==> src/rtl/flash_seq.sv <==
// flash_seq: turns read/program/erase requests into flash_cms primitives.
// Define FLASH_SEQ_TIMEOUT_EN to give up after POLL_MAX busy status polls.
module flash_seq #(
  parameter int POLL_GAP = 64,
  parameter int POLL_MAX = 65535
) (
  input  logic        clk,
  input  logic        rst,
  input  logic        req_valid,
  output logic        req_ready,
  input  logic [1:0]  req_op,
  input  logic [23:0] req_addr,
  input  logic [7:0]  req_len,
  input  logic [7:0]  wr_data,
  input  logic        wr_valid,
  input  logic        wr_last,
  output logic        wr_ready,
  output logic [7:0]  rd_data,
  output logic        rd_valid,
  output logic        done,
  output logic        err,
  output logic [7:0]  status,
  output logic [7:0]  eng_command,
  output logic [7:0]  eng_data_in,
  output logic [23:0] eng_address,
  output logic [7:0]  eng_numbyte,
  output logic        eng_valid_in,
  output logic        eng_last_in,
  input  logic        eng_ready_in,
  input  logic [7:0]  eng_data_out,
  input  logic        eng_valid,
  input  logic        eng_csbar
);

  typedef enum logic [3:0] {
    S_IDLE,
    S_WREN_ISSUE,
    S_WREN_WAIT,
    S_OP_ISSUE,
    S_OP_WAIT,
    S_POLL_ISSUE,
    S_POLL_WAIT,
    S_POLL_GAP,
    S_DONE
  } state_t;

  localparam logic [1:0] OP_RD = 2'b00;
  localparam logic [1:0] OP_PP = 2'b01;

  if (POLL_GAP < 1 || POLL_MAX < 1) begin : g_bad_param
    $error("flash_seq: POLL_GAP and POLL_MAX must be >= 1");
  end

  state_t      state, state_nx;
  logic [1:0]  op_q;
  logic [23:0] addr_q;
  logic [7:0]  len_q;
  logic        seen_low;
  logic        err_q;
  logic        last_sent;
  logic [7:0]  byte_cnt;
  logic [7:0]  status_q;
  logic [15:0] gap_cnt;

  logic waiting, cmpl, wip, accept, bad_req;
  logic prog_en, rd_en, wr_fire, cnt_full;
  logic poll_busy, poll_out, gap_end;

  assign waiting = (state == S_WREN_WAIT) ||
                   (state == S_OP_WAIT) ||
                   (state == S_POLL_WAIT);
  // CSbar high again after having been seen low ends a primitive
  assign cmpl     = waiting && seen_low && eng_csbar;
  assign wip      = eng_valid ? eng_data_out[0] : status_q[0];
  assign accept   = (state == S_IDLE) && req_valid;
  assign bad_req  = (req_op == 2'b11) ||
                    ((req_op == OP_RD) && (req_len == 8'd0));
  assign prog_en  = (state == S_OP_WAIT) && (op_q == OP_PP) &&
                    !last_sent;
  assign rd_en    = (state == S_OP_WAIT) && (op_q == OP_RD);
  assign cnt_full = (byte_cnt == 8'hFF);
  assign wr_fire  = prog_en && wr_valid && eng_ready_in;
  assign poll_busy = (state == S_POLL_WAIT) && cmpl && wip;
  assign gap_end  = (gap_cnt == 16'(POLL_GAP - 1));

`ifdef FLASH_SEQ_TIMEOUT_EN
  logic [15:0] poll_cnt;

  assign poll_out = (poll_cnt == 16'(POLL_MAX - 1));

  always_ff @(posedge clk) begin
    if (rst) poll_cnt <= '0;
    else if (accept) poll_cnt <= '0;
    else if (poll_busy) poll_cnt <= poll_cnt + 16'd1;
  end
`else
  assign poll_out = 1'b0;
`endif

  always_comb begin
    state_nx = state;
    unique case (state)
      S_IDLE: begin
        if (req_valid) begin
          if (bad_req) state_nx = S_DONE;
          else if (req_op == OP_RD) state_nx = S_OP_ISSUE;
          else state_nx = S_WREN_ISSUE;
        end
      end
      S_WREN_ISSUE: state_nx = S_WREN_WAIT;
      S_WREN_WAIT:  if (cmpl) state_nx = S_OP_ISSUE;
      S_OP_ISSUE:   state_nx = S_OP_WAIT;
      S_OP_WAIT: begin
        if (cmpl)
          state_nx = (op_q == OP_RD) ? S_DONE : S_POLL_ISSUE;
      end
      S_POLL_ISSUE: state_nx = S_POLL_WAIT;
      S_POLL_WAIT: begin
        if (cmpl) begin
          if (!wip || poll_out) state_nx = S_DONE;
          else state_nx = S_POLL_GAP;
        end
      end
      S_POLL_GAP:   if (gap_end) state_nx = S_POLL_ISSUE;
      S_DONE:       state_nx = S_IDLE;
      default:      state_nx = S_IDLE;
    endcase
  end

  always_comb begin
    eng_command = 8'h00;
    unique case (state)
      S_WREN_ISSUE: eng_command = 8'h06;
      S_POLL_ISSUE: eng_command = 8'h05;
      S_OP_ISSUE: begin
        unique case (op_q)
          OP_RD:   eng_command = 8'h03;
          OP_PP:   eng_command = 8'h02;
          default: eng_command = 8'h20;
        endcase
      end
      default: eng_command = 8'h00;
    endcase
  end

  always_ff @(posedge clk) begin
    if (rst) begin
      state     <= S_IDLE;
      op_q      <= '0;
      addr_q    <= '0;
      len_q     <= '0;
      seen_low  <= 1'b0;
      err_q     <= 1'b0;
      last_sent <= 1'b0;
      byte_cnt  <= '0;
      status_q  <= '0;
      gap_cnt   <= '0;
    end else begin
      state    <= state_nx;
      seen_low <= waiting && !cmpl && (seen_low || !eng_csbar);
      gap_cnt  <= (state == S_POLL_GAP) ? gap_cnt + 16'd1 : '0;
      if (accept) begin
        op_q      <= req_op;
        addr_q    <= req_addr;
        len_q     <= req_len;
        err_q     <= bad_req;
        byte_cnt  <= '0;
        last_sent <= 1'b0;
      end
      if ((state == S_POLL_WAIT) && eng_valid)
        status_q <= eng_data_out;
      // 256th byte without wr_last: engine is told last, op is flagged
      if (wr_fire) begin
        byte_cnt <= byte_cnt + 8'd1;
        if (wr_last || cnt_full) last_sent <= 1'b1;
        if (cnt_full && !wr_last) err_q <= 1'b1;
      end
      if (poll_busy && poll_out) err_q <= 1'b1;
    end
  end

  assign req_ready    = (state == S_IDLE);
  assign done         = (state == S_DONE);
  assign err          = (state == S_DONE) && err_q;
  assign status       = status_q;
  assign eng_address  = addr_q;
  assign eng_numbyte  = len_q;
  assign rd_valid     = rd_en && eng_valid;
  assign rd_data      = rd_en ? eng_data_out : 8'h00;
  assign wr_ready     = prog_en && eng_ready_in;
  assign eng_valid_in = prog_en && wr_valid;
  assign eng_data_in  = prog_en ? wr_data : 8'h00;
  assign eng_last_in  = prog_en && (wr_last || cnt_full);

endmodule

==> config.mk <==
export PLATFORM = asap7
export DESIGN_NAME = flash_seq
export DESIGN_NICKNAME = d
export VERILOG_FILES = /design/src/rtl/flash_seq.sv
export SDC_FILE = /design/constraint.sdc
export NUM_CORES = 1
export LEC_CHECK = 0
export ABC_CLOCK_PERIOD_IN_PS = 370
export BUFFER_PORTS_ARGS = -buffer_cell BUFx2_ASAP7_75t_R
export CORE_MARGIN = 0.5
export CORE_UTILIZATION = 56
export CORNER = BC
export DETAILED_ROUTE_END_ITERATION = 10
export GPL_TIMING_DRIVEN = 1
export HOLD_SLACK_MARGIN = 10.0
export PLACE_DENSITY = 0.9
export SYNTH_ARGS = -nofsm -noshare
export SYNTH_HDL_FRONTEND = slang
export SYNTH_SLANG_ARGS = --single-unit
==> constraint.sdc <==
# times in ps, capacitances in fF
create_clock -name clk -period 370 [get_ports clk]
set_clock_uncertainty 20 [all_clocks]
set_input_delay 37 -clock clk [delete_from_list [all_inputs] [get_ports clk]]
set_output_delay 37 -clock clk [all_outputs]
set_load 0.5 [all_outputs]
==> asap7_excerpts/config.mk <==
# From asap7/config.mk (excerpt)
# A value set with ?= is a default, which the design's own settings replace.
export DONT_USE_CELLS          = *x1p*_ASAP7* *xp*_ASAP7*
export DONT_USE_CELLS          += SDF* ICG*
export IO_PLACER_H             ?= M4
export IO_PLACER_V             ?= M5
export PLACE_DENSITY ?= 0.60
export MIN_ROUTING_LAYER       ?= M2
export MIN_CLK_ROUTING_LAYER   ?= M4
export MAX_ROUTING_LAYER       ?= M7
==> asap7_excerpts/tech.lef <==
# From asap7/lef/asap7_tech_1x_201209.lef (excerpt)
LAYER M1
  TYPE ROUTING ;
  DIRECTION VERTICAL ;
  PITCH 0.036 ;
  WIDTH 0.018 ;
END M1
LAYER M2
  TYPE ROUTING ;
  DIRECTION HORIZONTAL ;
  WIDTH 0.018 ;
  PITCH 0.045 0.036 ;
END M2
LAYER M3
  TYPE ROUTING ;
  DIRECTION VERTICAL ;
  PITCH 0.036 ;
  WIDTH 0.018 ;
END M3
LAYER M4
  TYPE ROUTING ;
  DIRECTION HORIZONTAL ;
  PITCH 0.048 ;
  WIDTH 0.024 ;
END M4
LAYER M5
  TYPE ROUTING ;
  DIRECTION VERTICAL ;
  PITCH 0.048 ;
  WIDTH 0.024 ;
END M5
LAYER M6
  TYPE ROUTING ;
  DIRECTION HORIZONTAL ;
  PITCH 0.064 ;
  WIDTH 0.032 ;
END M6
LAYER M7
  TYPE ROUTING ;
  DIRECTION VERTICAL ;
  PITCH 0.064 ;
  WIDTH 0.032 ;
  TYPE ROUTING ;
  DIRECTION VERTICAL ;
END M7
# From asap7/lef/asap7sc7p5t_28_R_1x_220121a.lef (excerpt)
SITE asap7sc7p5t
  CLASS CORE ;
  SIZE 0.054 BY 0.270 ;
END asap7sc7p5t
==> asap7_excerpts/setRC.tcl <==
# From asap7/setRC.tcl (excerpt)
# Resistance in kohm and capacitance in fF, per um of wire. Final timing uses extracted values instead.
set_layer_rc -layer M2 -resistance 4.62311E-02 -capacitance 1.84542E-01
set_layer_rc -layer M3 -resistance 3.63251E-02 -capacitance 1.53955E-01
set_layer_rc -layer M4 -resistance 2.03083E-02 -capacitance 1.89434E-01
set_layer_rc -layer M5 -resistance 1.93005E-02 -capacitance 1.71593E-01
set_layer_rc -layer M6 -resistance 1.18619E-02 -capacitance 1.76146E-01
set_layer_rc -layer M7 -resistance 1.25311E-02 -capacitance 1.47030E-01
set_wire_rc -signal -resistance 3.23151E-02 -capacitance 1.73323E-01
set_wire_rc -clock -resistance 5.13971E-02 -capacitance 1.44549E-01
==> asap7_excerpts/cells.lib <==
/* Parts of the Liberty data used for synthesis and timing (excerpt, values as in the source).
   Cells: for some kinds of gate, the type with the most total area after synthesis of the first
   run. It also covers part of the worst setup path after layout of the first run. Some of that
   path's arcs have their delay table, in full. Further tables are examples, with their first few
   index points only. Units and nominal conditions, the same in each file, are given once. Other
   cells, attributes and tables are omitted. */
/* asap7/lib/NLDM/asap7sc7p5t_AO_RVT_FF_nldm_211120.lib.gz */
library (asap7sc7p5t_AO_RVT_FF_nldm_211120) {
  delay_model : table_lookup;
  capacitive_load_unit (1,ff);
  leakage_power_unit : "1pW";
  time_unit : "1ps";
  voltage_unit : "1V";
  input_threshold_pct_fall : 50;
  input_threshold_pct_rise : 50;
  nom_temperature : 0;
  nom_voltage : 0.77;
  output_threshold_pct_fall : 50;
  output_threshold_pct_rise : 50;
  slew_lower_threshold_pct_fall : 10;
  slew_lower_threshold_pct_rise : 10;
  slew_upper_threshold_pct_fall : 90;
  slew_upper_threshold_pct_rise : 90;
  operating_conditions (PVT_0P77V_0C) {
    process : 1;
    temperature : 0;
    voltage : 0.77;
  }
  cell (AO21x1_ASAP7_75t_R) {
    area : 0.08748;
    leakage_power () {
      value : 82.0151;
    }
    pin (Y) {
      direction : output;
      function : "(A1 * A2) + (B)";
    }
    pin (A1) {
      direction : input;
      capacitance : 0.620008;
    }
    pin (A2) {
      direction : input;
      capacitance : 0.634173;
    }
    pin (B) {
      direction : input;
      capacitance : 0.634463;
    }
  }
}
/* asap7/lib/NLDM/asap7sc7p5t_INVBUF_RVT_FF_nldm_220122.lib.gz */
library (asap7sc7p5t_INVBUF_RVT_FF_nldm_211120) {
  lu_table_template (delay_template_7x7_x1) {
    variable_1 : input_net_transition;
    variable_2 : total_output_net_capacitance;
  }
  cell (BUFx2_ASAP7_75t_R) {
    area : 0.0729;
    pin (Y) {
      direction : output;
      function : "A";
      timing () {
        related_pin : "A";
        timing_sense : positive_unate;
        timing_type : combinational;
        cell_rise (delay_template_7x7_x1) {
          index_1 ("5, 10, 20, 40, 80, 160, 320");
          index_2 ("1.44, 2.88, 5.76, 11.52, 23.04, 46.08, 92.16");
          values ( \
            "12.833, 15.1458, 19.2469, 27.0069, 42.2618, 72.6543, 133.354", \
            "14.375, 16.6819, 20.7855, 28.5441, 43.7948, 74.1835, 134.892", \
            "17.1077, 19.4002, 23.4934, 31.2509, 46.5124, 76.8973, 137.61", \
            "20.8177, 23.184, 27.2907, 35.1222, 50.3904, 80.7705, 141.482", \
            "25.6039, 28.1015, 32.3042, 40.0777, 55.4388, 85.8452, 146.558", \
            "31.6728, 34.398, 38.8072, 46.5747, 61.8341, 92.0182, 152.527", \
            "38.4882, 41.6179, 46.4592, 54.3858, 69.8277, 100.137, 160.306" \
          );
        }
      }
    }
    pin (A) {
      direction : input;
      capacitance : 0.577042;
    }
  }
  cell (INVx1_ASAP7_75t_R) {
    area : 0.04374;
    pin (Y) {
      direction : output;
      function : "!A";
      timing () {
        related_pin : "A";
        timing_sense : negative_unate;
        timing_type : combinational;
        cell_rise (delay_template_7x7_x1) {
          index_1 ("5, 10, 20, 40, 80, 160, 320");
          index_2 ("0.72, 1.44, 2.88, 5.76, 11.52, 23.04, 46.08");
          values ( \
            "5.14806, 7.10554, 10.9386, 18.4988, 33.611, 63.8098, 124.057", \
            "6.61307, 8.77241, 12.5882, 20.1878, 35.2695, 65.3812, 125.717", \
            "8.68634, 11.5546, 16.0743, 23.6779, 38.7117, 68.7532, 129.057", \
            "11.5826, 15.3862, 21.4407, 30.6086, 45.8807, 76.0423, 136.01", \
            "15.5679, 20.7902, 28.861, 41.2033, 59.6935, 89.9615, 149.886", \
            "21.3729, 28.3053, 39.0587, 55.8996, 80.5968, 117.616, 178.899", \
            "30.1036, 39.2435, 53.6985, 75.924, 109.691, 159.007, 233.942" \
          );
        }
      }
    }
    pin (A) {
      direction : input;
      capacitance : 0.683716;
    }
  }
}
/* asap7/lib/NLDM/asap7sc7p5t_OA_RVT_FF_nldm_211120.lib.gz */
library (asap7sc7p5t_OA_RVT_FF_nldm_211120) {
  cell (OA211x2_ASAP7_75t_R) {
    area : 0.11664;
    leakage_power () {
      value : 109.87;
    }
    pin (Y) {
      direction : output;
      function : "(A1 * B * C) + (A2 * B * C)";
    }
    pin (A1) {
      direction : input;
      capacitance : 0.541166;
    }
    pin (A2) {
      direction : input;
      capacitance : 0.570419;
    }
    pin (B) {
      direction : input;
      capacitance : 0.437017;
    }
    pin (C) {
      direction : input;
      capacitance : 0.447261;
    }
  }
}
/* asap7/lib/NLDM/asap7sc7p5t_SIMPLE_RVT_FF_nldm_211120.lib.gz */
library (asap7sc7p5t_SIMPLE_RVT_FF_nldm_250407) {
  lu_table_template (delay_template_7x7) {
    variable_1 : input_net_transition;
    variable_2 : total_output_net_capacitance;
  }
  cell (AND3x1_ASAP7_75t_R) {
    area : 0.08748;
    cell_leakage_power : 64.4823;
    leakage_power () {
      value : 64.4823;
    }
    pin (Y) {
      direction : output;
      function : "(A * B * C)";
      timing () {
        related_pin : "B";
        timing_sense : positive_unate;
        timing_type : combinational;
        cell_rise (delay_template_7x7) {
          index_1 ("5, 10, 20, 40, 80, 160, 320");
          index_2 ("0.72, 1.44, 2.88, 5.76, 11.52, 23.04, 46.08");
          values ( \
            "16.7725, 19.377, 23.8259, 31.8249, 47.072, 77.2787, 137.556", \
            "17.7186, 20.3156, 24.7689, 32.771, 48.0234, 78.2219, 138.515", \
            "19.5793, 22.1907, 26.653, 34.652, 49.9277, 80.1295, 140.418", \
            "22.2795, 24.9614, 29.5257, 37.6974, 53.023, 83.2383, 143.532", \
            "26.2325, 28.9676, 33.5729, 41.7565, 57.2065, 87.5833, 147.897", \
            "31.7725, 34.6854, 39.4779, 47.7063, 63.1082, 93.4879, 153.993", \
            "39.2848, 42.629, 47.7858, 56.3258, 71.9671, 102.407, 162.912" \
          );
        }
      }
    }
    pin (A) {
      direction : input;
      capacitance : 0.653322;
    }
    pin (B) {
      direction : input;
      capacitance : 0.612447;
    }
    pin (C) {
      direction : input;
      capacitance : 0.645417;
    }
  }
}
/* asap7/lib/NLDM/asap7sc7p5t_SEQ_RVT_FF_nldm_220123.lib */
library (asap7sc7p5t_SEQ_RVT_FF_nldm_220123) {
  power_lut_template (passive_power_template_7x1) {
    variable_1 : input_transition_time;
  }
  cell (DFFHQNx1_ASAP7_75t_R) {
    area : 0.2916;
    leakage_power () {
      value : 150.698;
    }
    pin (QN) {
      direction : output;
      function : "IQN";
    }
    pin (CLK) {
      direction : input;
      capacitance : 0.52201;
      internal_power () {
        when : "(!D * !QN)";
        fall_power (passive_power_template_7x1) {
          index_1 ("5, 10, 20");
          values ( \
            "0.729938, 0.724046, 0.718802" \
          );
        }
      }
    }
    pin (D) {
      direction : input;
      capacitance : 0.62135;
    }
    ff (IQN,IQNN) {
      clocked_on : "CLK";
      next_state : "!D";
    }
  }
}
# Word level (Yosys, flattened, before mapping)
# Cells that the tools add are included.
[word_totals]
regBits = 73
input_bits = 58
output_inout_bits = 71
word_cells = 86
[classes]
add_sub_neg = 2
n_eq_ne = 17
mux = 23
bitwise = 1
reduce_logical = 33
[ops]
columns = ["op", "count"]
rows = [
  ["two-way mux 4 bit", 8],
  ["two-way mux 8 bit", 4],
  ["case mux 4 bit (8 select lines)", 1],
  ["case mux 6 bit (3 select lines)", 1],
  ["logical AND 1 bit", 17],
  ["adder 16 x 1 -> 16 bit, second input constant", 1],
  ["== test 16 x 6 -> 1 bit, second input constant", 1],
  ["== test 4 x 3 -> 1 bit, second input constant", 4],
  ["case mux 6 bit (2 select lines)", 1],
  ["!= test 2 bit, second input constant", 5],
  ["adder 8 x 1 -> 8 bit, second input constant", 1],
  ["== test 4 x 2 -> 1 bit, second input constant", 2],
  ["== test 8 bit, second input constant", 1],
  ["zero test 8 bit", 1],
  ["two-way mux 1 bit", 7],
  ["logical OR 1 bit", 5],
  ["AND reduction 5 bit", 1],
  ["== test 4 x 1 -> 1 bit, second input constant", 1],
  ["== test 4 bit, second input constant", 1],
  ["zero test 1 bit", 4],
  ["zero test 2 bit", 2],
  ["zero test 4 bit", 1],
  ["== test 2 x 1 -> 1 bit, second input constant", 1],
  ["== test 2 bit, second input constant", 1],
  ["4 further kinds", 4],
]

# Depth between registers and ports, before layout
# Gate-level depths: netlist of the first run.
[depth]
depth_word = 8
mapped_depth = 6
depth_no_buf = 5

# Worst setup path before layout of the first run
# No wires, ideal clock.
[synth_path]
path_type = "reg2reg"
start = "reg gap_cnt[0]"
end = "reg gap_cnt[15]"
setup_ps = 14.9
arrival_time_ps = 194.4
required_ps = 335.1
setup_slack_ps = 140.7
path_stages_with_launch = 7
path_buffers = 1
period_less_slack_ps = 229.3
cell_sequence = "DFFHQNx1 OR5x1 BUFx6f OR3x2 OR4x1 XOR2x2 AND2x4"
[synth_via]
elab_chain_cells = 1
[synth_rtl]
columns = ["item", "line", "text"]
rows = [
  ["from (decl)", "63", "logic [15:0] gap_cnt;"],
  ["from (signal assigned)", "161", "gap_cnt <= (state == S_POLL_GAP) ? gap_cnt + 16'd1 : '0;"],
  ["adder 16 x 1 -> 16 bit", "161", ""],
]
# Every way passes these cells.
# A chain may end at the register's enable or synchronous reset.

# Final worst setup path of the first run
[layout_path]
start = "reg state[2]"
end = "out rd_data[7]"
[layout_via]
elab_chain_cells = 3
[layout_rtl]
columns = ["item", "line", "text"]
rows = [
  ["from (decl)", "54", "state_t state, state_nx;"],
  ["from (signal assigned)", "159", "state <= state_nx;"],
  ["== test 4 x 3 -> 1 bit", "80", "assign rd_en = (state == S_OP_WAIT) && (op_q == OP_RD);"],
  ["logical AND 1 bit", "80", ""],
  ["two-way mux 8 bit", "189", "assign rd_data = rd_en ? eng_data_out : 8'h00;"],
  ["to (decl)", "18", "output logic [7:0] rd_data,"],
]
# Every way passes these cells.

# Use of the excerpt's cells after synthesis of the first run
[synth_cells_by_type]
columns = ["lib_cell", "count", "total_area_um2"]
rows = [
  ["DFFHQNx1", 73, 21.287],
  ["OA211x2", 47, 5.482],
  ["AO21x1", 55, 4.811],
  ["AND3x1", 43, 3.762],
  ["INVx1", 64, 2.799],
  ["BUFx2", 31, 2.260],
  ["types not in the excerpt (26)", 118, 11.999],
  ["all cells", 431, 52.401],
]

# Cell delays on the worst setup path of the routed design of the first run
# Extracted parasitics: loads include the wires, and delays are computed at the effective capacitance, not at the whole load.
[layout_path_start]
path_type = "reg2out"
launch_clock_arrival_ps = 46.6
[layout_path_arcs]
columns = ["lib_cell", "arc", "edge_in_out", "wire_delay_in_ps", "input_transition_ps", "output_load_fF", "cell_delay_ps", "t_out_ps"]
rows = [
  ["DFFHQNx1", "CLK to QN", "rise to fall", 0.0, 27.9, 10.41, 67.6, 114.3],
  ["INVx1", "A to Y", "fall to rise", 0.8, 63.7, 2.37, 23.2, 138.2],
  ["AND4x1", "A to Y", "rise to rise", 0.2, 29.0, 1.53, 27.6, 166.1],
  ["BUFx3", "A to Y", "rise to rise", 0.1, 16.3, 19.05, 29.7, 195.9],
  ["AND3x1", "B to Y", "rise to rise", 3.4, 45.1, 1.03, 23.9, 223.2],
  ["BUFx2", "A to Y", "rise to rise", 0.1, 11.5, 1.18, 14.3, 237.7],
]
[layout_capture]
arrival_time_ps = 237.9
required_ps = 313.0
setup_slack_ps = 75.1

==> impl_results.html, run 1 <==
<table>
<tr><th>Metric</th><th>Value</th></tr>
<tr><th colspan="2">Outcome</th></tr>
<tr><td>Result of the run</td><td>complete, no violations</td></tr>
<tr><th colspan="2">Clock tree</th></tr>
<tr><td>Number of buffers added by the clock tree synthesis step</td><td>9</td></tr>
<tr><td>Cell at the root of the clock tree</td><td>BUFx2</td></tr>
<tr><td>Number of buffers on the longest clock path</td><td>2</td></tr>
<tr><td>Clock sink count</td><td>73</td></tr>
<tr><td>Level count of the clock H-tree</td><td>3</td></tr>
<tr><td>Setup bufs post-CTS</td><td>0</td></tr>
<tr><td>Insertion delay to the later sink of the worst-skew pair</td><td>around 50 ps</td></tr>
<tr><td>CTS clock-pin slew for the worst setup and hold paths</td><td>31 ps</td></tr>
<tr><td>Clock tree from TritonCTS</td><td>built</td></tr>
<tr><th colspan="2">Global route</th></tr>
<tr><td>Largest net degree at the start of global routing</td><td>38</td></tr>
<tr><td>Global-route wire length before repair</td><td>2220 um</td></tr>
<tr><td>Global-route congestion overflow total</td><td>0</td></tr>
<tr><td>Via count of the first global-routing pass</td><td>between 4000 and 5000</td></tr>
<tr><td>Total routing usage reported by global routing</td><td>between 10% and 20%</td></tr>
<tr><th colspan="2">Routing</th></tr>
<tr><td>Number of DRC markers after the initial detailed-route iteration</td><td>161</td></tr>
<tr><td>Routed wirelength normalized by instance count</td><td>2.19 um</td></tr>
<tr><td>DRC violations left</td><td>0</td></tr>
<tr><td>Via Count</td><td>5306</td></tr>
<tr><td>DRT Wirelength</td><td>about 1600 um</td></tr>
<tr><td>First-pass detailed-route iteration total</td><td>4</td></tr>
<tr><td>Post-route ant nets</td><td>0</td></tr>
<tr><td>Via count normalized by instance count</td><td>7.31</td></tr>
<tr><th colspan="2">Min path</th></tr>
<tr><td>Hold path cells</td><td>5</td></tr>
<tr><td>Endpoint of the worst hold path</td><td>byte_cnt[2]</td></tr>
<tr><td>Hold/Removal Path Class</td><td>in -&gt; reg</td></tr>
<tr><td>Worst min-delay path startpoint</td><td>rst</td></tr>
<tr><th colspan="2">Yosys</th></tr>
<tr><td>Share of synthesized area occupied by flip-flops and latches</td><td>a little over 40%</td></tr>
<tr><td>Count of unique library cells instantiated by Yosys</td><td>32</td></tr>
<tr><td>Cell taking the most area after synthesis</td><td>DFFHQNx1</td></tr>
<tr><td>Most used standard cells in the synthesized netlist</td><td>DFFHQNx1, INVx1, AO21x1</td></tr>
<tr><td>FFs w/ async S/R, synth</td><td>0%</td></tr>
<tr><td>Count of mapped cells out of synthesis</td><td>431</td></tr>
<tr><td>Mean instance size in the synthesized netlist</td><td>0.122 um^2</td></tr>
<tr><td>Main area contributors after synthesis</td><td>DFFHQNx1, OA211x2, AO21x1, AND3x1, INVx1</td></tr>
<tr><td>Yosys top cell area share</td><td>40.6%</td></tr>
<tr><td>Most frequent cell after synthesis</td><td>DFFHQNx1</td></tr>
<tr><td>Count of warnings emitted by yosys</td><td>1</td></tr>
<tr><td>Total of flip-flops plus latches after synthesis</td><td>between 70 and 80</td></tr>
<tr><td>Leading register cell type out of synthesis</td><td>DFFHQNx1</td></tr>
<tr><td>Post-synthesis instance area</td><td>52.4 um^2</td></tr>
<tr><th colspan="2">Finish</th></tr>
<tr><td>Post-route cell area</td><td>71.2 um^2</td></tr>
<tr><td>Final-stage net count</td><td>710</td></tr>
<tr><td>Share of cells above drive strength 1</td><td>52.9%</td></tr>
<tr><td>Area Growth Syn to Fin</td><td>35.8%</td></tr>
<tr><td>Antenna cell count</td><td>0</td></tr>
<tr><th colspan="2">Critical path</th></tr>
<tr><td>Critical path required time</td><td>313 ps</td></tr>
<tr><td>Element type at the critical path end</td><td>primary output</td></tr>
<tr><td>Critical register-to-register path endpoint</td><td>eng_address[2]</td></tr>
<tr><td>Origin of the worst setup path</td><td>state[2]</td></tr>
<tr><td>Worst-case register-to-register setup slack</td><td>116 ps</td></tr>
<tr><td>Arrival time at the worst endpoint</td><td>238 ps</td></tr>
<tr><td>Type of the worst setup path</td><td>reg -&gt; out</td></tr>
<tr><td>RR Startpoint</td><td>state[1]</td></tr>
<tr><td>R2R cell count</td><td>5</td></tr>
<tr><td>Startpoint types</td><td>register</td></tr>
<tr><td>Worst Path Max Fanout</td><td>24</td></tr>
<tr><th colspan="2">Place</th></tr>
<tr><td>RD Place Congestion</td><td>between 0.5 and 0.6</td></tr>
<tr><td>Count of input and output buffers</td><td>124</td></tr>
<tr><td>Placement-stage cell area</td><td>a little over 60 um^2</td></tr>
<tr><td>Post-DP HPWL</td><td>773 um</td></tr>
<tr><th colspan="2">STA</th></tr>
<tr><td>Final hold violation count</td><td>0</td></tr>
<tr><td>Max_slew headroom</td><td>65.1%</td></tr>
<tr><td>Clock period minus final worst setup slack</td><td>295 ps</td></tr>
<tr><td>Max-slew violation count</td><td>0</td></tr>
<tr><td>Share of the clock period used by the worst path</td><td>roughly 80%</td></tr>
<tr><td>Unrepaired setup endpoints after global routing</td><td>false</td></tr>
<tr><td>Total negative slack</td><td>0 ps</td></tr>
<tr><td>Max Freq</td><td>3390 MHz</td></tr>
<tr><td>Total of endpoints with negative setup slack in the final report</td><td>0</td></tr>
<tr><td>Tightest Pin Transition</td><td>112 ps</td></tr>
<tr><th colspan="2">Floorplan</th></tr>
<tr><td>Chip Width</td><td>10.7 um</td></tr>
<tr><td>Number of I/O pins</td><td>around 130</td></tr>
<tr><td>Site row count</td><td>35</td></tr>
<tr><td>Height of the chip</td><td>10.7 um</td></tr>
<tr><td>Area of the core region</td><td>approximately 90 um^2</td></tr>
<tr><td>Initial standard-cell utilization of the core</td><td>57.7%</td></tr>
<tr><td>Floorplan die area</td><td>114 um^2</td></tr>
<tr><th colspan="2">Pwr</th></tr>
<tr><td>Peak VDD IR</td><td>between 6 and 7 mV</td></tr>
<tr><td>Overall power after layout</td><td>1260 uW</td></tr>
<tr><td>Leak pwr</td><td>0.0442 uW</td></tr>
<tr><td>Power density over the cells</td><td>17700 mW/mm^2</td></tr>
<tr><th colspan="2">Run</th></tr>
<tr><td>Number of max-cap violations</td><td>0</td></tr>
</table>
-- final cells by class --
class                      instances  area [um^2]
clock buffer                      10         1.09
clock inverter                     5        0.452
fill                             319         19.7
inverter                          64         2.80
multi-input combinational        258         25.6
sequential                        73         21.3
tap                               70         2.04
tie                                4        0.175
timing repair buffer             242         17.7
-- critical path, cell delays in order, from the launching register on --
cell and delay (ps):
DFFHQNx1 68, INVx1 23, AND4x1 28, BUFx3 30, AND3x1 24, BUFx2 14
-- layout by cell type (no fill, tap or decap), types with 2 or more instances in the layout --
cell / netlist / routed
BUFx2: 31 / 247
INVx3: 0 / 2
AO32x1: 3 / 3
DFFHQNx1: 73 / 73
AO21x1: 55 / 55
OA21x2: 9 / 9
AND3x1: 43 / 43
OR2x4: 2 / 2
TIELOx1: 1 / 4
OAI21x1: 3 / 3
AND4x1: 13 / 13
AND2x2: 12 / 12
OR4x1: 11 / 11
AOI21x1: 2 / 2
INVx1: 64 / 64
BUFx3: 3 / 4
XOR2x2: 3 / 3
NAND2x1: 20 / 20
INVx5: 0 / 3
OR3x2: 2 / 2
NOR2x1: 7 / 7
OR2x2: 8 / 8
OR3x1: 9 / 9
OA211x2: 47 / 47
-- layer usage --
layer | wire (um) | global-route usage [%] | share of wire (%)
M7 | 0 | 0 | 0
M3 | 824 | 33.6 | 52
M2 | 454 | 31.3 | 29
M6 | 0 | 0 | 0
M4 | 204 | 3.76 | 13
M5 | 104 | 5.54 | 6.6
-- flip-flops by register name, indices dropped and copies added (netlist names) --
| signal | cells |
|---|---|
| gap_cnt | 16 |
| eng_address | 24 |
| state | 4 |
| last_sent | 1 |
| status | 8 |
| op_q | 2 |
| eng_numbyte | 8 |
| seen_low | 1 |
| err_q | 1 |
| byte_cnt | 8 |
-- through the flow --
step / instances / hold WS (ps) / util (%) / setup slack [ps]
finish: 726 / 10.0 / 78.3 / 75.1
global route: 726 / 10.2 / 78.3 / 68.1
CTS: 713 / 10.1 / 77.3 / 79.7
detailed placement: 597 / 25.3 / 67.5 / 124
global placement: 597 / 25.2 / 67.5 / 128
floorplan: 434 / 20.6 / - / 141
-- where the power goes --
| part | switching [uW] | internal [uW] | total [uW] |
|---|---|---|---|
| sequential | 44.4 | 405 | 449 |
| clock | 126 | 79.2 | 205 |
| combinational | 297 | 305 | 602 |
| total | 467 | 789 | 1260 |
-- logic make-up after synthesis --
| logic type | Yosys count | share of synthesized area (%) |
|---|---|---|
| and+or+nand+nor | 132 | 23.3 |
| AOI/OAI and AO/OA | 123 | 24.7 |
| buffers and inverters | 99 | 10.4 |
| DFF | 73 | 40.6 |
| xor gates and xnor gates | 3 | 0.918 |
| other | 1 | 0.0835 |
-- worst max-delay path by stage --
| stage | slack, ps | depth (start not counted) | end |
|---|---|---|---|
| global placement | 128 | 5 | state[0] |
| floorplan | 141 | 6 | gap_cnt[15] |
| CTS | 80 | 5 | rd_data[0] |
| detailed placement | 124 | 5 | state[0] |
| finish | 75 | 5 | rd_data[7] |
| global route | 68 | 5 | rd_data[7] |
-- timing repair --
item	in CTS	in global routing
hold buffers	101	13
setup endpoints to repair	0	0
hold endpoints to repair	48	13
resized for setup	0	0
Power figures use the tool's default switching activity.
==> run 2, diff against run 1 <==
Settings changed: ABC_CLOCK_PERIOD_IN_PS 370 to 240, CORE_UTILIZATION 56 to 47, PLACE_DENSITY 0.9 to 0.82.
Clock period 370 ps to 240 ps, I/O delays scaled along.
==> run 2 against run 1 <==
The flow now finishes with violations (setup timing). Setup slack got worse by 87 ps. Combinational power is 76% higher. Critical path depth rose by 1. Final cell count up 11%. Clock power grew 56%. Flip-flop and latch count did not move. Via count is essentially flat. First-iteration DRC count is 5.6% lower. Critical path type unchanged.
==> impl_results.html, run 2 (synthesis gave the netlist of run 1 again) <==
<table>
<tr><th>Metric</th><th>Value</th></tr>
<tr><th colspan="2">Outcome</th></tr>
<tr><td>Result of the run</td><td>finished with violations</td></tr>
<tr><td>Violated checks</td><td>setup timing</td></tr>
<tr><th colspan="2">Finish</th></tr>
<tr><td>Filler cell count in the final layout</td><td>460</td></tr>
<tr><td>Share of cells above drive strength 1</td><td>between 50% and 60%</td></tr>
<tr><td>Area Growth Syn to Fin</td><td>48.0%</td></tr>
<tr><td>Largest register FFs</td><td>24</td></tr>
<tr><td>Final-stage net count</td><td>~800</td></tr>
<tr><td>Most frequent cells in the layout</td><td>BUFx2, DFFHQNx1, INVx1</td></tr>
<tr><td>Commonest non-fill, non-tap cell in the layout</td><td>BUFx2</td></tr>
<tr><td>Antenna cell count</td><td>0</td></tr>
<tr><td>Multi-input combinational cell area</td><td>25.6 um^2</td></tr>
<tr><td>Sequential standard cell area</td><td>21.3 um^2</td></tr>
<tr><th colspan="2">Global route</th></tr>
<tr><td>Global-route congestion overflow total</td><td>0</td></tr>
<tr><td>Total routing usage reported by global routing</td><td>roughly 12%</td></tr>
<tr><td>Global-route wire length before repair</td><td>2170 um</td></tr>
<tr><td>Largest net degree at the start of global routing</td><td>58</td></tr>
<tr><td>Via count of the first global-routing pass</td><td>4899</td></tr>
<tr><th colspan="2">Clock tree</th></tr>
<tr><td>Level count of the clock H-tree</td><td>3</td></tr>
<tr><td>Clock tree from TritonCTS</td><td>built</td></tr>
<tr><td>Number of buffers added by the clock tree synthesis step</td><td>9</td></tr>
<tr><td>Number of buffers on the longest clock path</td><td>2</td></tr>
<tr><td>Clock sink count</td><td>73</td></tr>
<tr><td>Cell at the root of the clock tree</td><td>BUFx2</td></tr>
<tr><td>CTS clock-pin slew for the worst setup and hold paths</td><td>28 ps</td></tr>
<tr><td>Insertion delay to the later sink of the worst-skew pair</td><td>47 ps</td></tr>
<tr><th colspan="2">Place</th></tr>
<tr><td>RD Place Congestion</td><td>0.572</td></tr>
<tr><td>Post-DP HPWL</td><td>782 um</td></tr>
<tr><td>Count of input and output buffers</td><td>roughly 120</td></tr>
<tr><td>Worst Setup Slack post-DPL</td><td>23.3 ps</td></tr>
<tr><th colspan="2">Critical path</th></tr>
<tr><td>Peak per-stage delay on the critical path</td><td>43 ps</td></tr>
<tr><td>Slowest cell on the critical path</td><td>DFFHQNx1</td></tr>
<tr><td>Arrival time at the worst endpoint</td><td>208 ps</td></tr>
<tr><td>Startpoint types</td><td>register</td></tr>
<tr><td>Element type at the critical path end</td><td>primary output</td></tr>
<tr><td>Worst Path Max Fanout</td><td>3</td></tr>
<tr><td>Critical path required time</td><td>about 200 ps</td></tr>
<tr><td>Cells traversed along the worst timing path</td><td>OR3x1 -&gt; OR4x1 -&gt; NOR2x1 -&gt; AO21x1 -&gt; AND3x1 -&gt; BUFx3</td></tr>
<tr><td>Type of the worst setup path</td><td>reg -&gt; out</td></tr>
<tr><th colspan="2">STA</th></tr>
<tr><td>Worst Setup Slack, final</td><td>-12.0 ps</td></tr>
<tr><td>Tightest Pin Transition</td><td>134 ps</td></tr>
<tr><td>Final hold violation count</td><td>0</td></tr>
<tr><td>Max_slew headroom</td><td>58.0%</td></tr>
<tr><td>Clock period minus final worst setup slack</td><td>252 ps</td></tr>
<tr><td>Total negative slack</td><td>-12.0 ps</td></tr>
<tr><td>Share of the clock period used by the worst path</td><td>105%</td></tr>
<tr><td>Max Freq</td><td>roughly 4000 MHz</td></tr>
<tr><td>Max-slew violation count</td><td>0</td></tr>
<tr><td>Unrepaired setup endpoints after global routing</td><td>true</td></tr>
<tr><td>Total of endpoints with negative setup slack in the final report</td><td>1</td></tr>
<tr><th colspan="2">Pwr</th></tr>
<tr><td>Peak VDD IR</td><td>11.5 mV</td></tr>
<tr><td>Power density over the cells</td><td>26400 mW/mm^2</td></tr>
<tr><td>Leak pwr</td><td>0.0507 uW</td></tr>
<tr><th colspan="2">Routing</th></tr>
<tr><td>Post-route ant nets</td><td>0</td></tr>
<tr><td>First-pass detailed-route iteration total</td><td>2</td></tr>
<tr><td>Routed wirelength normalized by instance count</td><td>1.80 um</td></tr>
<tr><td>DRT Wirelength</td><td>approximately 1500 um</td></tr>
<tr><td>DRC violations left</td><td>0</td></tr>
<tr><td>Via Count</td><td>5309</td></tr>
<tr><td>Number of DRC markers after the initial detailed-route iteration</td><td>~150</td></tr>
<tr><td>Via count normalized by instance count</td><td>about 6.6</td></tr>
<tr><th colspan="2">Floorplan</th></tr>
<tr><td>Area of the core region</td><td>107 um^2</td></tr>
<tr><td>Number of I/O pins</td><td>129</td></tr>
<tr><td>Floorplan die area</td><td>134 um^2</td></tr>
<tr><td>Site row count</td><td>38</td></tr>
<tr><td>Height of the chip</td><td>11.6 um</td></tr>
<tr><td>Initial standard-cell utilization of the core</td><td>48.8%</td></tr>
<tr><td>Chip Width</td><td>11.6 um</td></tr>
<tr><th colspan="2">Run</th></tr>
<tr><td>Number of max-cap violations</td><td>0</td></tr>
<tr><th colspan="2">Min path</th></tr>
<tr><td>Hold/Removal Path Class</td><td>in -&gt; reg</td></tr>
</table>
run 2: changes by cell type in the layout (fill, tap and decap cells not counted), sizes merged:
cell  change
BUF      +78
INV       -2
run 2: where the power goes:
group	total (uW)	internal, uW	switching [uW]
Clock	319	147	172
Combinational	1060	575	484
Sequential	671	627	43.7
run 2: area by class of cell:
type	count	area share [%]
multi-input cells	258	33.0
well taps	76	2.86
clock inverters	3	0.320
flip-flops and latches	73	27.5
tie cells	4	0.226
inverters	64	3.61
repair buffers	318	30.6
clock buffers	12	1.80
run 2: worst paths after layout:
check / startpoint / end / slack [ps] / depth (start not counted)
setup reg to reg: state[1] / gap_cnt[7] / 7 / 5
setup / recovery: byte_cnt[1] / eng_last_in / -12 / 6
hold / removal: req_addr[14] / eng_address[14] / 11 / 5
hold reg to reg: gap_cnt[4] / gap_cnt[4] / 27 / 2
run 2: repair_timing:
action	in CTS	in global routing
pin swaps	3	2
hold buffers	130	32
hold endpoints to repair	64	29
endpoints found under the setup margin	22	22
gates cloned	0	1
gates resized for setup	4	5
setup buffers	7	11
run 2: worst max-delay path: cells and delay by family (launching register included):
kind | cells | cell delay (ps)
and+or+nand+nor | 4 | 90
DFF | 1 | 43
AOI/OAI and AO/OA | 1 | 16
buffers and inverters | 1 | 12
run 2: stage by stage:
step / hold WS [ps] / power, uW / std cells / util, % / cell area, um^2
6_report: 11.5 / 2050 / 808 / 72.2 / 77.6
5_1_grt: 9.79 / 2100 / 808 / 72.2 / 77.6
4_1_cts: -19.8 / 1960 / 764 / 69.0 / 74.1
3_5_place_dp: 20.7 / 1540 / 612 / 58.0 / 62.3
3_3_place_gp: 20.8 / 1530 / 612 / 58.0 / 62.3
2_1_floorplan: 7.60 / 1360 / 434 / - / 52.5
run 2: metal layers:
layer	vias to the layer above	GRT usage (%)	routed length (um)
M4	103	3.13	156
M5	0	3.94	60
M6	0	0	0
M2	2717	26.2	468
M3	414	25.8	769
M7	-	0	0
M1	2075	-	-
==> run 3, diff against run 2 <==
Settings changed: SETUP_SLACK_MARGIN set to 10.0.
==> run 3 against run 2 <==
The run still ends with setup timing unresolved. Cell area up 1.6%. First-iteration DRC count fell by 13%. Sequential power up 0.6%. Non-clock buffer count increased by 6. Worst hold slack improved by 1.0 ps. Flip-flop and latch count did not move. Largest cell class unchanged.
==> impl_results.html, run 3 (synthesis gave the netlist of run 1 again) <==
<table>
<tr><th>Metric</th><th>Value</th></tr>
<tr><th colspan="2">Clock tree</th></tr>
<tr><td>Number of buffers added by the clock tree synthesis step</td><td>9</td></tr>
<tr><td>Number of buffers on the longest clock path</td><td>2</td></tr>
<tr><td>Insertion delay to the later sink of the worst-skew pair</td><td>47 ps</td></tr>
<tr><td>Clock sink count</td><td>73</td></tr>
<tr><td>Level count of the clock H-tree</td><td>3</td></tr>
<tr><td>CTS clock-pin slew for the worst setup and hold paths</td><td>slightly below 30 ps</td></tr>
<tr><td>Clock tree from TritonCTS</td><td>built</td></tr>
<tr><td>Cell at the root of the clock tree</td><td>BUFx2</td></tr>
<tr><th colspan="2">STA</th></tr>
<tr><td>Worst Setup Slack, final</td><td>-10.8 ps</td></tr>
<tr><td>Final hold violation count</td><td>0</td></tr>
<tr><td>Clock period minus final worst setup slack</td><td>251 ps</td></tr>
<tr><td>Max Freq</td><td>3990 MHz</td></tr>
<tr><td>Max-slew violation count</td><td>0</td></tr>
<tr><td>Max_slew headroom</td><td>61.9%</td></tr>
<tr><td>Unrepaired setup endpoints after global routing</td><td>true</td></tr>
<tr><td>Share of the clock period used by the worst path</td><td>104%</td></tr>
<tr><td>Total of endpoints with negative setup slack in the final report</td><td>2</td></tr>
<tr><td>Tightest Pin Transition</td><td>122 ps</td></tr>
<tr><th colspan="2">Outcome</th></tr>
<tr><td>Violated checks</td><td>setup timing</td></tr>
<tr><td>Result of the run</td><td>finished with violations</td></tr>
<tr><th colspan="2">Routing</th></tr>
<tr><td>Via Count</td><td>5457</td></tr>
<tr><td>Via count normalized by instance count</td><td>6.70</td></tr>
<tr><td>Routed wirelength normalized by instance count</td><td>around 1.9 um</td></tr>
<tr><td>First-pass detailed-route iteration total</td><td>4</td></tr>
<tr><td>DRC violations left</td><td>0</td></tr>
<tr><td>Post-route ant nets</td><td>0</td></tr>
<tr><td>Number of DRC markers after the initial detailed-route iteration</td><td>about 130</td></tr>
<tr><td>DRT Wirelength</td><td>1540 um</td></tr>
<tr><th colspan="2">Pwr</th></tr>
<tr><td>Clock group share of total power</td><td>14.8%</td></tr>
<tr><td>Cell internal pwr</td><td>1420 uW</td></tr>
<tr><td>Peak VDD IR</td><td>around 13 mV</td></tr>
<tr><td>Power density over the cells</td><td>roughly 27000 mW/mm^2</td></tr>
<tr><td>Share of power burned in registers</td><td>~31%</td></tr>
<tr><td>Comb power frac</td><td>53.9%</td></tr>
<tr><td>Overall power after layout</td><td>2150 uW</td></tr>
<tr><td>Psw</td><td>735 uW</td></tr>
<tr><td>Leak pwr</td><td>0.0526 uW</td></tr>
<tr><td>Net switching share of the total power</td><td>34.1%</td></tr>
<tr><th colspan="2">Place</th></tr>
<tr><td>RD Place Congestion</td><td>0.572</td></tr>
<tr><td>Placement-stage cell area</td><td>62.3 um^2</td></tr>
<tr><td>Post-DP HPWL</td><td>slightly below 800 um</td></tr>
<tr><td>Count of input and output buffers</td><td>124</td></tr>
<tr><td>Worst Setup Slack post-DPL</td><td>23.3 ps</td></tr>
<tr><th colspan="2">Global route</th></tr>
<tr><td>Largest net degree at the start of global routing</td><td>58</td></tr>
<tr><td>Total routing usage reported by global routing</td><td>12.5%</td></tr>
<tr><td>Global-route congestion overflow total</td><td>0</td></tr>
<tr><td>Global-route wire length before repair</td><td>2230 um</td></tr>
<tr><td>Via count of the first global-routing pass</td><td>5000</td></tr>
<tr><th colspan="2">Finish</th></tr>
<tr><td>Area Growth Syn to Fin</td><td>50.4%</td></tr>
<tr><td>Most frequent cells in the layout</td><td>BUFx2, DFFHQNx1, INVx1</td></tr>
<tr><td>Post-route cell area</td><td>78.8 um^2</td></tr>
<tr><td>Largest register FFs</td><td>24</td></tr>
<tr><td>Sequential standard cell area</td><td>around 21 um^2</td></tr>
<tr><td>Filler cell count in the final layout</td><td>447</td></tr>
<tr><td>Commonest non-fill, non-tap cell in the layout</td><td>BUFx2</td></tr>
<tr><td>Antenna cell count</td><td>0</td></tr>
<tr><td>Final-stage net count</td><td>792</td></tr>
<tr><td>Multi-input combinational cell area</td><td>25.7 um^2</td></tr>
<tr><td>Share of cells above drive strength 1</td><td>59.3%</td></tr>
<tr><th colspan="2">Floorplan</th></tr>
<tr><td>Site row count</td><td>38</td></tr>
<tr><td>Chip Width</td><td>~12 um</td></tr>
<tr><td>Floorplan die area</td><td>134 um^2</td></tr>
<tr><td>Area of the core region</td><td>107 um^2</td></tr>
<tr><td>Height of the chip</td><td>11.6 um</td></tr>
<tr><td>Initial standard-cell utilization of the core</td><td>48.8%</td></tr>
<tr><td>Number of I/O pins</td><td>129</td></tr>
<tr><th colspan="2">Run</th></tr>
<tr><td>Number of max-cap violations</td><td>0</td></tr>
<tr><th colspan="2">Critical path</th></tr>
<tr><td>Arrival time at the worst endpoint</td><td>207 ps</td></tr>
<tr><td>Element type at the critical path end</td><td>primary output</td></tr>
<tr><td>Critical path required time</td><td>196 ps</td></tr>
<tr><td>Startpoint types</td><td>register</td></tr>
<tr><td>Type of the worst setup path</td><td>reg -&gt; out</td></tr>
<tr><td>Worst Path Max Fanout</td><td>3</td></tr>
<tr><th colspan="2">Min path</th></tr>
<tr><td>Hold/Removal Path Class</td><td>in -&gt; reg</td></tr>
</table>
run 3: cell types whose count changed in the layout (fill, tap and decap cells not counted), sizes merged:
cell  change
BUF       +6
run 3: path summary, 6_finish.rpt:
path	start	to	slack (ps)	depth (start not counted)
max	byte_cnt[1]	eng_last_in	-11	6
min	req_addr[0]	eng_address[0]	13	5
max reg2reg	state[1]	status[5]	12	8
min reg2reg	gap_cnt[4]	gap_cnt[4]	27	2
run 3: per-layer routing:
layer,vias to the layer above,global-route usage [%],wire length (um)
M1,2087,-,-
M7,-,0,0
M5,0,4.27,71
M3,467,26.6,815
M2,2793,26.1,481
M6,0,0,0
M4,110,3.66,171
run 3: power groups by stage:
stage                     Combinational [uW]  Sequential [uW]  Clock (uW)
after detailed placement                 841              695           0
final                                   1160              675         319
after floorplan                          687              672           0
after global placement                   833              694           0
after global routing                    1190              678         333
after CTS                               1030              671         316
run 3: final cells by class:
class | count | share of cell area (%)
inverters | 64 | 3.63
clock buffers | 12 | 1.78
multi-input cells | 258 | 32.6
repair buffers | 324 | 31.6
clock inverters | 3 | 0.314
flip-flops and latches | 73 | 27.1
well taps | 76 | 2.81
tie cells | 4 | 0.222
run 3: what timing repair did:
action / 4_1_cts / 5_1_grt
hold endpoints to repair: 64 / 28
setup buffers: 15 / 10
setup endpoints to repair: 23 / 22
gates resized for setup: 35 / 10
cloned: 2 / 1
pin swaps: 8 / 17
hold buffers: 130 / 29
run 3: through the flow:
step | TNS, ps | util (%) | hold slack, ps | cells
CTS | -9.86 | 70.3 | -19.8 | 774
floorplan | 0 | - | 7.60 | 434
finish | -11.4 | 73.3 | 12.5 | 814
detailed placement | 0 | 58.0 | 20.7 | 612
global route | -61.5 | 73.3 | 10.1 | 814
global placement | 0 | 58.0 | 20.8 | 612
run 3: worst max-delay path, cell delays in order, from the launching register on:
cell	delay, ps
DFFHQNx1	43
OR3x1	26
OR4x1	32
NOR2x1	12
AO21x1	16
AND3x1	18
BUFx3	12
